## config.mk

```make
export PLATFORM = ihp-sg13g2
export DESIGN_NAME = alu_arbiter
export DESIGN_NICKNAME = d
export VERILOG_FILES = /design/src/rtl/alu_arbiter.sv
export SDC_FILE = /design/constraint.sdc
export NUM_CORES = 1
export LEC_CHECK = 0
export BUFFER_PORTS_ARGS = -buffer_cell sg13g2_buf_2
export CAP_MARGIN = 30
export CORE_UTILIZATION = 51
export DETAILED_ROUTE_END_ITERATION = 8
export PLACE_DENSITY = 0.95
export SETUP_SLACK_MARGIN = 0.1
export SLEW_MARGIN = 20
export SYNTH_ARGS = -nofsm -noshare
export SYNTH_HDL_FRONTEND = slang
export SYNTH_SLANG_ARGS = --single-unit
```

## constraint.sdc

```tcl
create_clock -name clk -period 1.5 [get_ports clk]
set_input_delay 0.075 -clock clk [delete_from_list [all_inputs] [get_ports clk]]
set_output_delay 0.075 -clock clk [all_outputs]
set_load 0.1 [all_outputs]
```

## src/rtl/alu_arbiter.sv

```systemverilog
// rtl/alu_arbiter.sv - round-robin arbiter sharing one external 8-bit ALU between two requesters
module alu_arbiter #(
  parameter int DATA_W = 8,
  parameter int SEL_W  = 4
) (
  input  logic              clk,
  input  logic              rst,
  input  logic              r0_valid,
  output logic              r0_ready,
  input  logic [DATA_W-1:0] r0_a,
  input  logic [DATA_W-1:0] r0_b,
  input  logic [SEL_W-1:0]  r0_sel,
  input  logic              r1_valid,
  output logic              r1_ready,
  input  logic [DATA_W-1:0] r1_a,
  input  logic [DATA_W-1:0] r1_b,
  input  logic [SEL_W-1:0]  r1_sel,
  output logic [1:0]        rsp_valid,
  input  logic [1:0]        rsp_ready,
  output logic [DATA_W-1:0] rsp_data,
  output logic              rsp_carry,
  output logic              rsp_err,
  output logic [DATA_W-1:0] alu_a,
  output logic [DATA_W-1:0] alu_b,
  output logic [SEL_W-1:0]  alu_sel,
  input  logic [DATA_W-1:0] alu_out,
  input  logic              alu_carry,
  output logic              busy
);

  localparam logic [SEL_W-1:0] OP_ADD = SEL_W'(0);
  localparam logic [SEL_W-1:0] OP_DIV = SEL_W'(3);

  typedef enum logic [1:0] {IDLE, EXEC, RESP} state_t;

  state_t             state, state_nxt;
  logic               last_grant;
  logic               owner;
  logic [DATA_W-1:0]  a_q, b_q, data_q;
  logic [SEL_W-1:0]   sel_q;
  logic               carry_q, err_q;
  logic               grant_vld, grant_id, accept, rsp_hs, div_zero;

  // With both pending, the requester that did not win last time goes first.
  always_comb begin
    grant_vld = r0_valid | r1_valid;
    grant_id  = (r0_valid && r1_valid) ? ~last_grant : r1_valid;
    accept    = (state == IDLE) && grant_vld;
    rsp_hs    = (state == RESP) && rsp_ready[owner];
    div_zero  = (sel_q == OP_DIV) && (b_q == '0);
  end

  always_ff @(posedge clk) begin
    if (rst) state <= IDLE;
    else     state <= state_nxt;
  end

  always_comb begin
    state_nxt = state;
    case (state)
      IDLE:    if (accept) state_nxt = EXEC;
      EXEC:    state_nxt = RESP;
      RESP:    if (rsp_hs) state_nxt = IDLE;
      default: state_nxt = IDLE;
    endcase
  end

  always_comb begin
    r0_ready  = accept && !grant_id;
    r1_ready  = accept && grant_id;
    busy      = (state != IDLE);
    rsp_valid = 2'b00;
    if (state == RESP) rsp_valid = owner ? 2'b10 : 2'b01;
  end

  always_ff @(posedge clk) begin
    if (rst) begin
      last_grant <= 1'b1;
      owner      <= 1'b0;
      a_q        <= '0;
      b_q        <= '0;
      sel_q      <= '0;
      data_q     <= '0;
      carry_q    <= 1'b0;
      err_q      <= 1'b0;
    end else begin
      if (accept) begin
        owner <= grant_id;
        a_q   <= grant_id ? r1_a   : r0_a;
        b_q   <= grant_id ? r1_b   : r0_b;
        sel_q <= grant_id ? r1_sel : r0_sel;
      end
      // Divide-by-zero overrides whatever the ALU returns.
      if (state == EXEC) begin
        data_q  <= div_zero ? {DATA_W{1'b1}} : alu_out;
        err_q   <= div_zero;
        carry_q <= (sel_q == OP_ADD) ? alu_carry : 1'b0;
      end
      if (rsp_hs) last_grant <= owner;
    end
  end

  assign alu_a     = a_q;
  assign alu_b     = b_q;
  assign alu_sel   = sel_q;
  assign rsp_data  = data_q;
  assign rsp_carry = carry_q;
  assign rsp_err   = err_q;

endmodule

```

==> results of run 1 <==
[through the flow]
step	hold slack [ps]	power (mW)
4_1_cts	11.1	2.48
6_report	22.1	2.47
3_5_place_dp	251	2.02
5_1_grt	6.68	2.57
3_3_place_gp	247	2.01
2_1_floorplan	181	1.86
[logic make-up (layout without fill, tap and decap cells)]
family,count (synthesis),in the layout
buf+inv,23,132
compound gates,73,73
flops,34,34
simple gates,48,48
other cells,1,34
[critical path, delay by kind of cell (launching register included)]
kind / cells / cell delay (ps)
DFF: 1 / 200
buffers and inverters: 2 / 450
and+or+nand+nor: 2 / 330
[cells in the final DEF (no fill, tap or decap), types with 8 or more instances in the layout]
cell type,Yosys,routed
a21o_1,9,9
a21oi_1,26,26
a221oi_1,8,8
a22oi_1,11,11
buf_1,6,16
buf_2,4,89
buf_4,0,9
dfrbpq_1,34,34
inv_1,11,17
nand2_1,16,16
nor2_1,12,12
o21ai_1,19,19
tiehi,1,34
[layout make-up]
cell class | instances | area (µm²)
clock buffer | 9 | 131
clock inverter | 6 | 32.7
fill | 277 | 1550
inverter | 12 | 67.1
multi-input combinational | 121 | 1190
sequential | 34 | 1670
tie | 34 | 247
timing repair buffer | 105 | 924
[power by group through the flow]
stage | Combinational, mW | Sequential, mW | Clock [mW]
after floorplan | 0.209 | 1.65 | 0
final | 0.635 | 1.38 | 0.457
after CTS | 0.635 | 1.38 | 0.466
after global routing | 0.674 | 1.39 | 0.513
after detailed placement | 0.633 | 1.39 | 0
after global placement | 0.624 | 1.39 | 0
[worst max-delay path by stage]
stage                            startpoint                       end  slack, ps
detailed placement  last_grant$_SDFFE_PP1P_     alu_a[1]$_SDFFE_PP0P_        470
floorplan             alu_b[2]$_SDFFE_PP0P_  rsp_data[6]$_SDFFE_PP0P_        340
global route        last_grant$_SDFFE_PP1P_                  r1_ready        120
global placement      state[0]$_SDFFE_PP0P_                  r1_ready        500
finish              last_grant$_SDFFE_PP1P_                  r1_ready        230
CTS                 last_grant$_SDFFE_PP1P_                  r1_ready        210
[metal layers]
metal | GRT usage (%) | routed length, µm
Metal4 | 0.231 | 399
Metal3 | 12.4 | 2990
Metal2 | 23.5 | 4100
Metal5 | 0 | 0
[sequential cells by signal, summed over array words and instances, names as in the netlist]
signal and flops:
alu_a 8, alu_b 8, alu_sel 4, last_grant 1
owner 1, rsp_carry 1, rsp_data 8, rsp_err 1
state 2
==> impl_metrics.json, run 1 <==
{
  "outcome": "finished, final reports clean",
  "max_clock_freq_mhz": 786,
  "vias": 1711,
  "finalSetupViolCount": 0,
  "ios": 90,
  "dieWidth_um": 112,
  "start_util_pct": 52.3,
  "diodes": 0,
  "ctsResizeCount": 0,
  "hold_path_class": "primary input to register",
  "min_from": "r0_b[6]",
  "whs_path_depth": 3,
  "route.detailed.drc": 0,
  "synth_warnings": 1,
  "grt-ovfl-total": 0,
  "rsz0062_at_grt": "no",
  "internal_power_mw": 1.73,
  "placed_cells": 306,
  "final_util_pct": 73.3,
  "path_class": "register to output pin",
  "p_per_area_mw_per_mm2": 580,
  "cts_hold_buf": 0,
  "worstPathRequired_ps": 1420,
  "drv_fanout": 0,
  "cap_violations": 0,
  "firstDrtPassIters": 4,
  "worstPathCellList": "nand2_1 > and3_1 > buf_1 > buf_2",
  "clock_sinks": 34,
  "synth_xor_xnor_area_share_pct": 0,
  "finalCritPeriodShare_pct": 84.8,
  "gp_congestion": 0.505,
  "seqPwrFrac_pct": 55.8,
  "clockBufferDepth": 2,
  "netlist_area_mm2": 0.00304,
  "h-tree-depth": 3,
  "root_buffer": "buf_4",
  "wl_per_cell_um": 23.3,
  "postCtsSetupBuffers": 0,
  "slowest_delay_ps": 260,
  "gr-usage-all-layers_pct": 8.67,
  "drt_wl_total_mm": 7.49,
  "synth_common_cells": "34 x dfrbpq_1, 26 x a21oi_1, 19 x o21ai_1, 16 x nand2_1, 12 x nor2_1",
  "cts-buffers-inserted": 9,
  "die_h_um": 112,
  "routed_via_density": 5.33,
  "io_buffer_count": 89,
  "fin_crit_ps": 1270,
  "power_switching_mw": 0.742,
  "critPathSlowestCell": "buf_2",
  "p_comb_share_pct": 25.7,
  "vdd_drop_max_mv": 8.99,
  "rrSetupSlack_ps": 450,
  "area_growth_pct": 40.3,
  "yosysTopAreaCell": "dfrbpq_1",
  "synth_compound_area_share_pct": 25.0,
  "arrival_ps": 1200,
  "max_slew.worst_pin.slew_ps": 227,
  "synth_comb_area_leader": "compound AO/OA/AOI/OAI gates",
  "yosysTopAreaCellShare_pct": 54.9,
  "pre_cts_ws_ps": 465,
  "fin_setup_tns_ps": 0,
  "netlist_top_cells_area": "dfrbpq_1 55%, a21oi_1 7.8%, o21ai_1 5.7%",
  "leakage_nw": 123,
  "grt_pass1_wl_mm": 11.4,
  "core_area_mm2": 0.00581,
  "first_global_vias": 1779,
  "dp_hpwl_mm": 6.14,
  "clk_pin_slew_worst_paths_ps": 40,
  "p_clk_share_pct": 18.5,
  "yosys.area_share.simple_pct": 14.3,
  "finalNetCount": 372,
  "drive_above_1_share_pct": 32.7,
  "syn_inst": 179,
  "cts_tree": "done",
  "hold_end": "alu_b[6]$_SDFFE_PP0P_",
  "fin_skew_ps": 8.09,
  "die_area_mm2": 0.0126,
  "critPathMaxFanout": 7,
  "taps": 0,
  "synth_seq_cells": 34,
  "r2r-start": "last_grant$_SDFFE_PP1P_",
  "synth.distinct_cells": 25,
  "fin_cells": 321,
  "hold_viol_final": 0,
  "drt_iter0_drc": 110,
  "grt_max_degree": 9,
  "synth.avg_cell_area_um2": 17.0,
  "layout_setup_ws_ps": 228,
  "ant_nets": 0,
  "synthMuxAreaShare_pct": 0,
  "ys.flop_type": "dfrbpq_1",
  "yosysSeqAreaShare_pct": 54.9,
  "placed_area_mm2": 0.00410,
  "stdcell_area_mm2": 0.00426,
  "max_slew_margin_pct": 90.9,
  "rr_worst_depth": 5,
  "maxSlewViolCount": 0,
  "swShare_pct": 30.1,
  "start_kind": "register",
  "antenna_found_initial": 0,
  "clk_latency_ps": 220,
  "worst_setup_path_end_kind": "output pin",
  "row_count": 20,
  "synth.most_common_cell": "dfrbpq_1",
  "r2r-end": "alu_a[1]$_SDFFE_PP0P_"
}
Note: power is estimated with default switching activity, not from simulation.
==> run 2, diff against run 1 <==
CORE_UTILIZATION = 47   (was 51)
PLACE_DENSITY = 0.91   (was 0.95)
clock period = 1.3 ns   (was 1.5 ns; I/O delays follow)
==> impl_metrics.json, run 2 (synthesis results as in run 1) <==
{
  "root_buffer": "buf_4",
  "metal4WireLength_um": 98,
  "r2r-end": "alu_b[1]$_SDFFE_PP0P_",
  "vdd_drop_max_mv": 7.23,
  "min_from": "alu_carry",
  "critPathMaxFanout": 8,
  "row_count": 20,
  "mostFrequentLayoutCell": "buf_2",
  "placed_cells": 306,
  "route.detailed.drc": 0,
  "clk_latency_ps": 220,
  "first_global_vias": 1732,
  "pre_cts_ws_ps": 253,
  "grt_max_degree": 9,
  "cts-buffers-inserted": 9,
  "drv_fanout": 0,
  "drt_iter0_drc": 114,
  "placed_area_mm2": 0.00410,
  "start_kind": "register",
  "hold_viol_final": 0,
  "metal2_length_mm": 4.37,
  "taps": 0,
  "worstPathRequired_ps": 1240,
  "outcome": "finished, final reports clean",
  "startpoint": "state[0]$_SDFFE_PP0P_",
  "clock_sinks": 34,
  "grt-ovfl-total": 0,
  "fin_skew_ps": 4.30,
  "fill_cells": 291,
  "leakage_nw": 133,
  "p_per_area_mw_per_mm2": 659,
  "diodes": 0,
  "totalPowerFinal_mw": 2.85,
  "max_slew_margin_pct": 91.0,
  "rr_worst_depth": 5,
  "postCtsSetupBuffers": 0,
  "die_h_um": 115,
  "slowest_delay_ps": 200,
  "drt_wl_total_mm": 7.51,
  "drive_above_1_share_pct": 32.7,
  "cts_tree": "done",
  "die_area_mm2": 0.0133,
  "gp_congestion": 0.526,
  "critPathSlowestCell": "dfrbpq_1",
  "finalCritPeriodShare_pct": 82.8,
  "whs_path_depth": 3,
  "h-tree-depth": 3,
  "antenna_found_initial": 0,
  "io_buffer_count": 89,
  "clockBufferDepth": 2,
  "fin_setup_tns_ps": 0,
  "max_clock_freq_mhz": 929,
  "path_delay_family": "simple AND/OR/NAND/NOR gates",
  "start_util_pct": 50.4,
  "final_cell_mix": "89 x buf_2, 34 x dfrbpq_1, 34 x tiehi",
  "maxSlewViolCount": 0,
  "vias": 1718,
  "grt_pass1_wl_mm": 11.5,
  "path_class": "register to output pin",
  "finalSetupViolCount": 0,
  "ios": 90,
  "dieWidth_um": 115,
  "wl_per_cell_um": 23.2,
  "rsz0062_at_grt": "no",
  "whs_ps": 16.5,
  "gr-usage-all-layers_pct": 7.83,
  "stdcell_area_mm2": 0.00432,
  "firstDrtPassIters": 4,
  "wl_metal3_mm": 3.04,
  "clk_pin_slew_worst_paths_ps": 40,
  "hold_end": "rsp_carry$_SDFFE_PP0P_",
  "cp.depth": 4,
  "critPathBufInv": 2,
  "core_area_mm2": 0.00602,
  "final_util_pct": 71.8,
  "r2r-start": "state[0]$_SDFFE_PP0P_",
  "dp_hpwl_mm": 6.27,
  "routed_via_density": 5.30,
  "cap_violations": 0,
  "worst_setup_path_end_kind": "output pin",
  "arrival_ps": 1010,
  "layout_setup_ws_ps": 223,
  "worstPathCellList": "nor2_2 > and3_1 > buf_2 > buf_8",
  "area_growth_pct": 42.4,
  "fin_crit_ps": 1080,
  "finalNetCount": 375,
  "ant_nets": 0,
  "rrSetupSlack_ps": 250,
  "max_slew.worst_pin.slew_ps": 225,
  "hold_path_class": "primary input to register",
  "fin_cells": 324
}
[run 2: worst register-to-register path, stage by stage (launching register included)]
cell and delay (ps):
dfrbpq_1 200, nor2_2 100, and3_1 210, buf_1 200, a22oi_1 110, a21oi_1 100
[run 2: cell type report]
type | count | area, µm² | area share, %
tie | 34 | 247 | 5.71
timing repair buffer | 108 | 989 | 22.9
clock buffer | 9 | 131 | 3.02
multi-input combinational | 121 | 1190 | 27.6
inverter | 12 | 67.1 | 1.55
clock inverter | 6 | 32.7 | 0.755
sequential | 34 | 1670 | 38.5
[run 2: worst max-delay path by stage]
stage | end | slack [ps]
floorplan | rsp_data[6]$_SDFFE_PP0P_ | 140
global placement | rsp_data[6]$_SDFFE_PP0P_ | 320
detailed placement | rsp_data[2]$_SDFFE_PP0P_ | 250
CTS | r0_ready | 140
global route | r0_ready | 140
finish | r0_ready | 220
[run 2: power by group]
group	internal [mW]	switching (mW)
sequential	1.54	0.0480
clock	0.267	0.250
combinational	0.193	0.550
total	2.00	0.848
[run 2: timing repair]
item | in CTS | in global routing
pin swaps | 0 | 0
resized for setup | 2 | 1
endpoints found under the hold margin | 1 | 2
endpoints found under the setup margin | 1 | 1
hold buffers | 1 | 2
[run 2: per-layer routing]
layer	vias up	global-route usage, %	share of wire, %
Metal1	921	-	-
Metal2	761	21.7	58
Metal5	-	0	0
Metal4	0	0	1.3
Metal3	36	11.1	40
==> run 3, diff against run 2 <==
clock period = 1 ns   (was 1.3 ns; I/O delays follow)
==> impl_metrics.json, run 3 (synthesis results as in run 1) <==
{
  "finalNetCount": 396,
  "wl_per_cell_um": 24.2,
  "start_kind": "register",
  "routed_via_density": 5.28,
  "fill_cells": 228,
  "clk_pin_slew_worst_paths_ps": 40,
  "antenna_found_initial": 0,
  "hold_viol_final": 0,
  "clk_latency_ps": 230,
  "clock_sinks": 34,
  "mostFrequentLayoutCell": "buf_2",
  "cts_tree": "done",
  "vdd_drop_max_mv": 17.8,
  "die_area_mm2": 0.0133,
  "grt-ovfl-total": 0,
  "worstPathRequired_ps": 1110,
  "grt_max_degree": 9,
  "h-tree-depth": 3,
  "outcome": "finished, final reports clean",
  "gp_congestion": 0.526,
  "max_slew.worst_pin.slew_ps": 230,
  "core_area_mm2": 0.00602,
  "critPathMaxFanout": 5,
  "grt_pass1_wl_mm": 11.8,
  "rr_worst_depth": 7,
  "row_count": 20,
  "rsz0062_at_grt": "yes",
  "fin_crit_ps": 963,
  "fin_cells": 345,
  "gr-usage-all-layers_pct": 8.12,
  "leakage_nw": 116,
  "diodes": 0,
  "firstDrtPassIters": 4,
  "dp_hpwl_mm": 6.14,
  "worstPathCellList": "nor2_2 > buf_1 > buf_1 > nand2b_1 > buf_2 > a22oi_1 > a21oi_2",
  "crit_top_cell": "buf_1",
  "placed_cells": 307,
  "route.detailed.drc": 0,
  "path_class": "register to register",
  "max_clock_freq_mhz": 1040,
  "drv_fanout": 0,
  "drive_above_1_share_pct": 42.0,
  "finalSetupViolCount": 0,
  "r2r-end": "alu_b[3]$_SDFFE_PP0P_",
  "whs_ps": 13.9,
  "root_buffer": "buf_4",
  "cap_violations": 0,
  "vias": 1820,
  "critPathBufInv": 3,
  "rrSetupSlack_ps": 40,
  "cts-buffers-inserted": 9,
  "cp-endpoint": "alu_b[3]$_SDFFE_PP0P_",
  "multi_input_area_mm2": 0.00125,
  "stdcell_area_mm2": 0.00488,
  "arrival_ps": 1070,
  "cp.depth": 7,
  "taps": 0,
  "die_h_um": 115,
  "finalCritPeriodShare_pct": 96.3,
  "area_growth_pct": 60.8,
  "startpoint": "state[0]$_SDFFE_PP0P_",
  "fin_setup_tns_ps": 0,
  "first_global_vias": 1791,
  "max_slew_margin_pct": 90.8,
  "ant_nets": 0,
  "drt_wl_total_mm": 8.35,
  "pre_cts_ws_ps": 53.4,
  "maxSlewViolCount": 0,
  "register_area_mm2": 0.00169,
  "final_cell_mix": "89 x buf_2, 34 x tiehi, 22 x a21oi_1, 22 x dfrbpq_1, 19 x o21ai_1",
  "slowest_delay_ps": 190,
  "drt_iter0_drc": 111,
  "path_delay_family": "buffers and inverters",
  "clockBufferDepth": 2,
  "placed_area_mm2": 0.00417,
  "p_per_area_mw_per_mm2": 806,
  "dieWidth_um": 115,
  "critPathSlowestCell": "dfrbpq_2",
  "whs_path_depth": 3,
  "layout_setup_ws_ps": 36.6,
  "hold_path_class": "primary input to register",
  "worst_setup_path_end_kind": "register",
  "fin_skew_ps": 5.41,
  "ios": 90,
  "io_buffer_count": 89,
  "start_util_pct": 50.4,
  "r2r-start": "state[0]$_SDFFE_PP0P_"
}
[run 3: final cells by class]
type,instances,share of cell area (%)
clock buffers,9,2.68
clock inverters,6,0.669
inverters,12,1.45
multi-input cells,121,25.5
flip-flops and latches,34,34.6
tie cells,34,5.06
repair buffers,129,30.0
[run 3: power by group]
group | switching, mW | total [mW] | internal, mW
clock | 0.335 | 0.682 | 0.347
sequential | 0.0676 | 2.09 | 2.02
combinational | 0.765 | 1.16 | 0.397
[run 3: how the worst min path moves through the flow]
stage	start	end	slack, ps
3_5_place_dp	rst	alu_b[0]$_SDFFE_PP0P_	220
6_report	alu_carry	rsp_carry$_SDFFE_PP0P_	10
5_1_grt	alu_carry	rsp_carry$_SDFFE_PP0P_	0.6
2_1_floorplan	r0_a[0]	alu_a[0]$_SDFFE_PP0P_	160
3_3_place_gp	rst	rsp_carry$_SDFFE_PP0P_	210
4_1_cts	alu_carry	rsp_carry$_SDFFE_PP0P_	5
[run 3: worst min-delay path, delay by kind of cell]
family                 cells  cell delay, ps
buffers and inverters      1              60
AOI/OAI and AO/OA          1              60
and+or+nand+nor            1              40
[run 3: stage by stage]
| step | utilization [%] | power (mW) |
|---|---|---|
| 2_1_floorplan | - | 2.82 |
| 3_3_place_gp | 69.3 | 3.06 |
| 3_5_place_dp | 69.3 | 3.08 |
| 4_1_cts | 77.9 | 3.85 |
| 5_1_grt | 81.0 | 4.07 |
| 6_report | 81.0 | 3.93 |
[run 3: repair_timing]
action	4_1_cts	5_1_grt
gates resized for setup	22	22
endpoints found under the setup margin	27	33
pin swaps	4	20
hold buffers	10	1
endpoints found under the hold margin	11	1
setup buffers	8	4
[run 3: per-layer routing]
layer / share of wire, % / wire [µm] / global-route usage (%) / vias up
Metal1: - / - / - / 962
Metal2: 59 / 4890 / 22.8 / 809
Metal3: 38 / 3190 / 11.2 / 49
Metal4: 3.2 / 266 / 0 / 0
Metal5: 0 / 0 / 0 / -
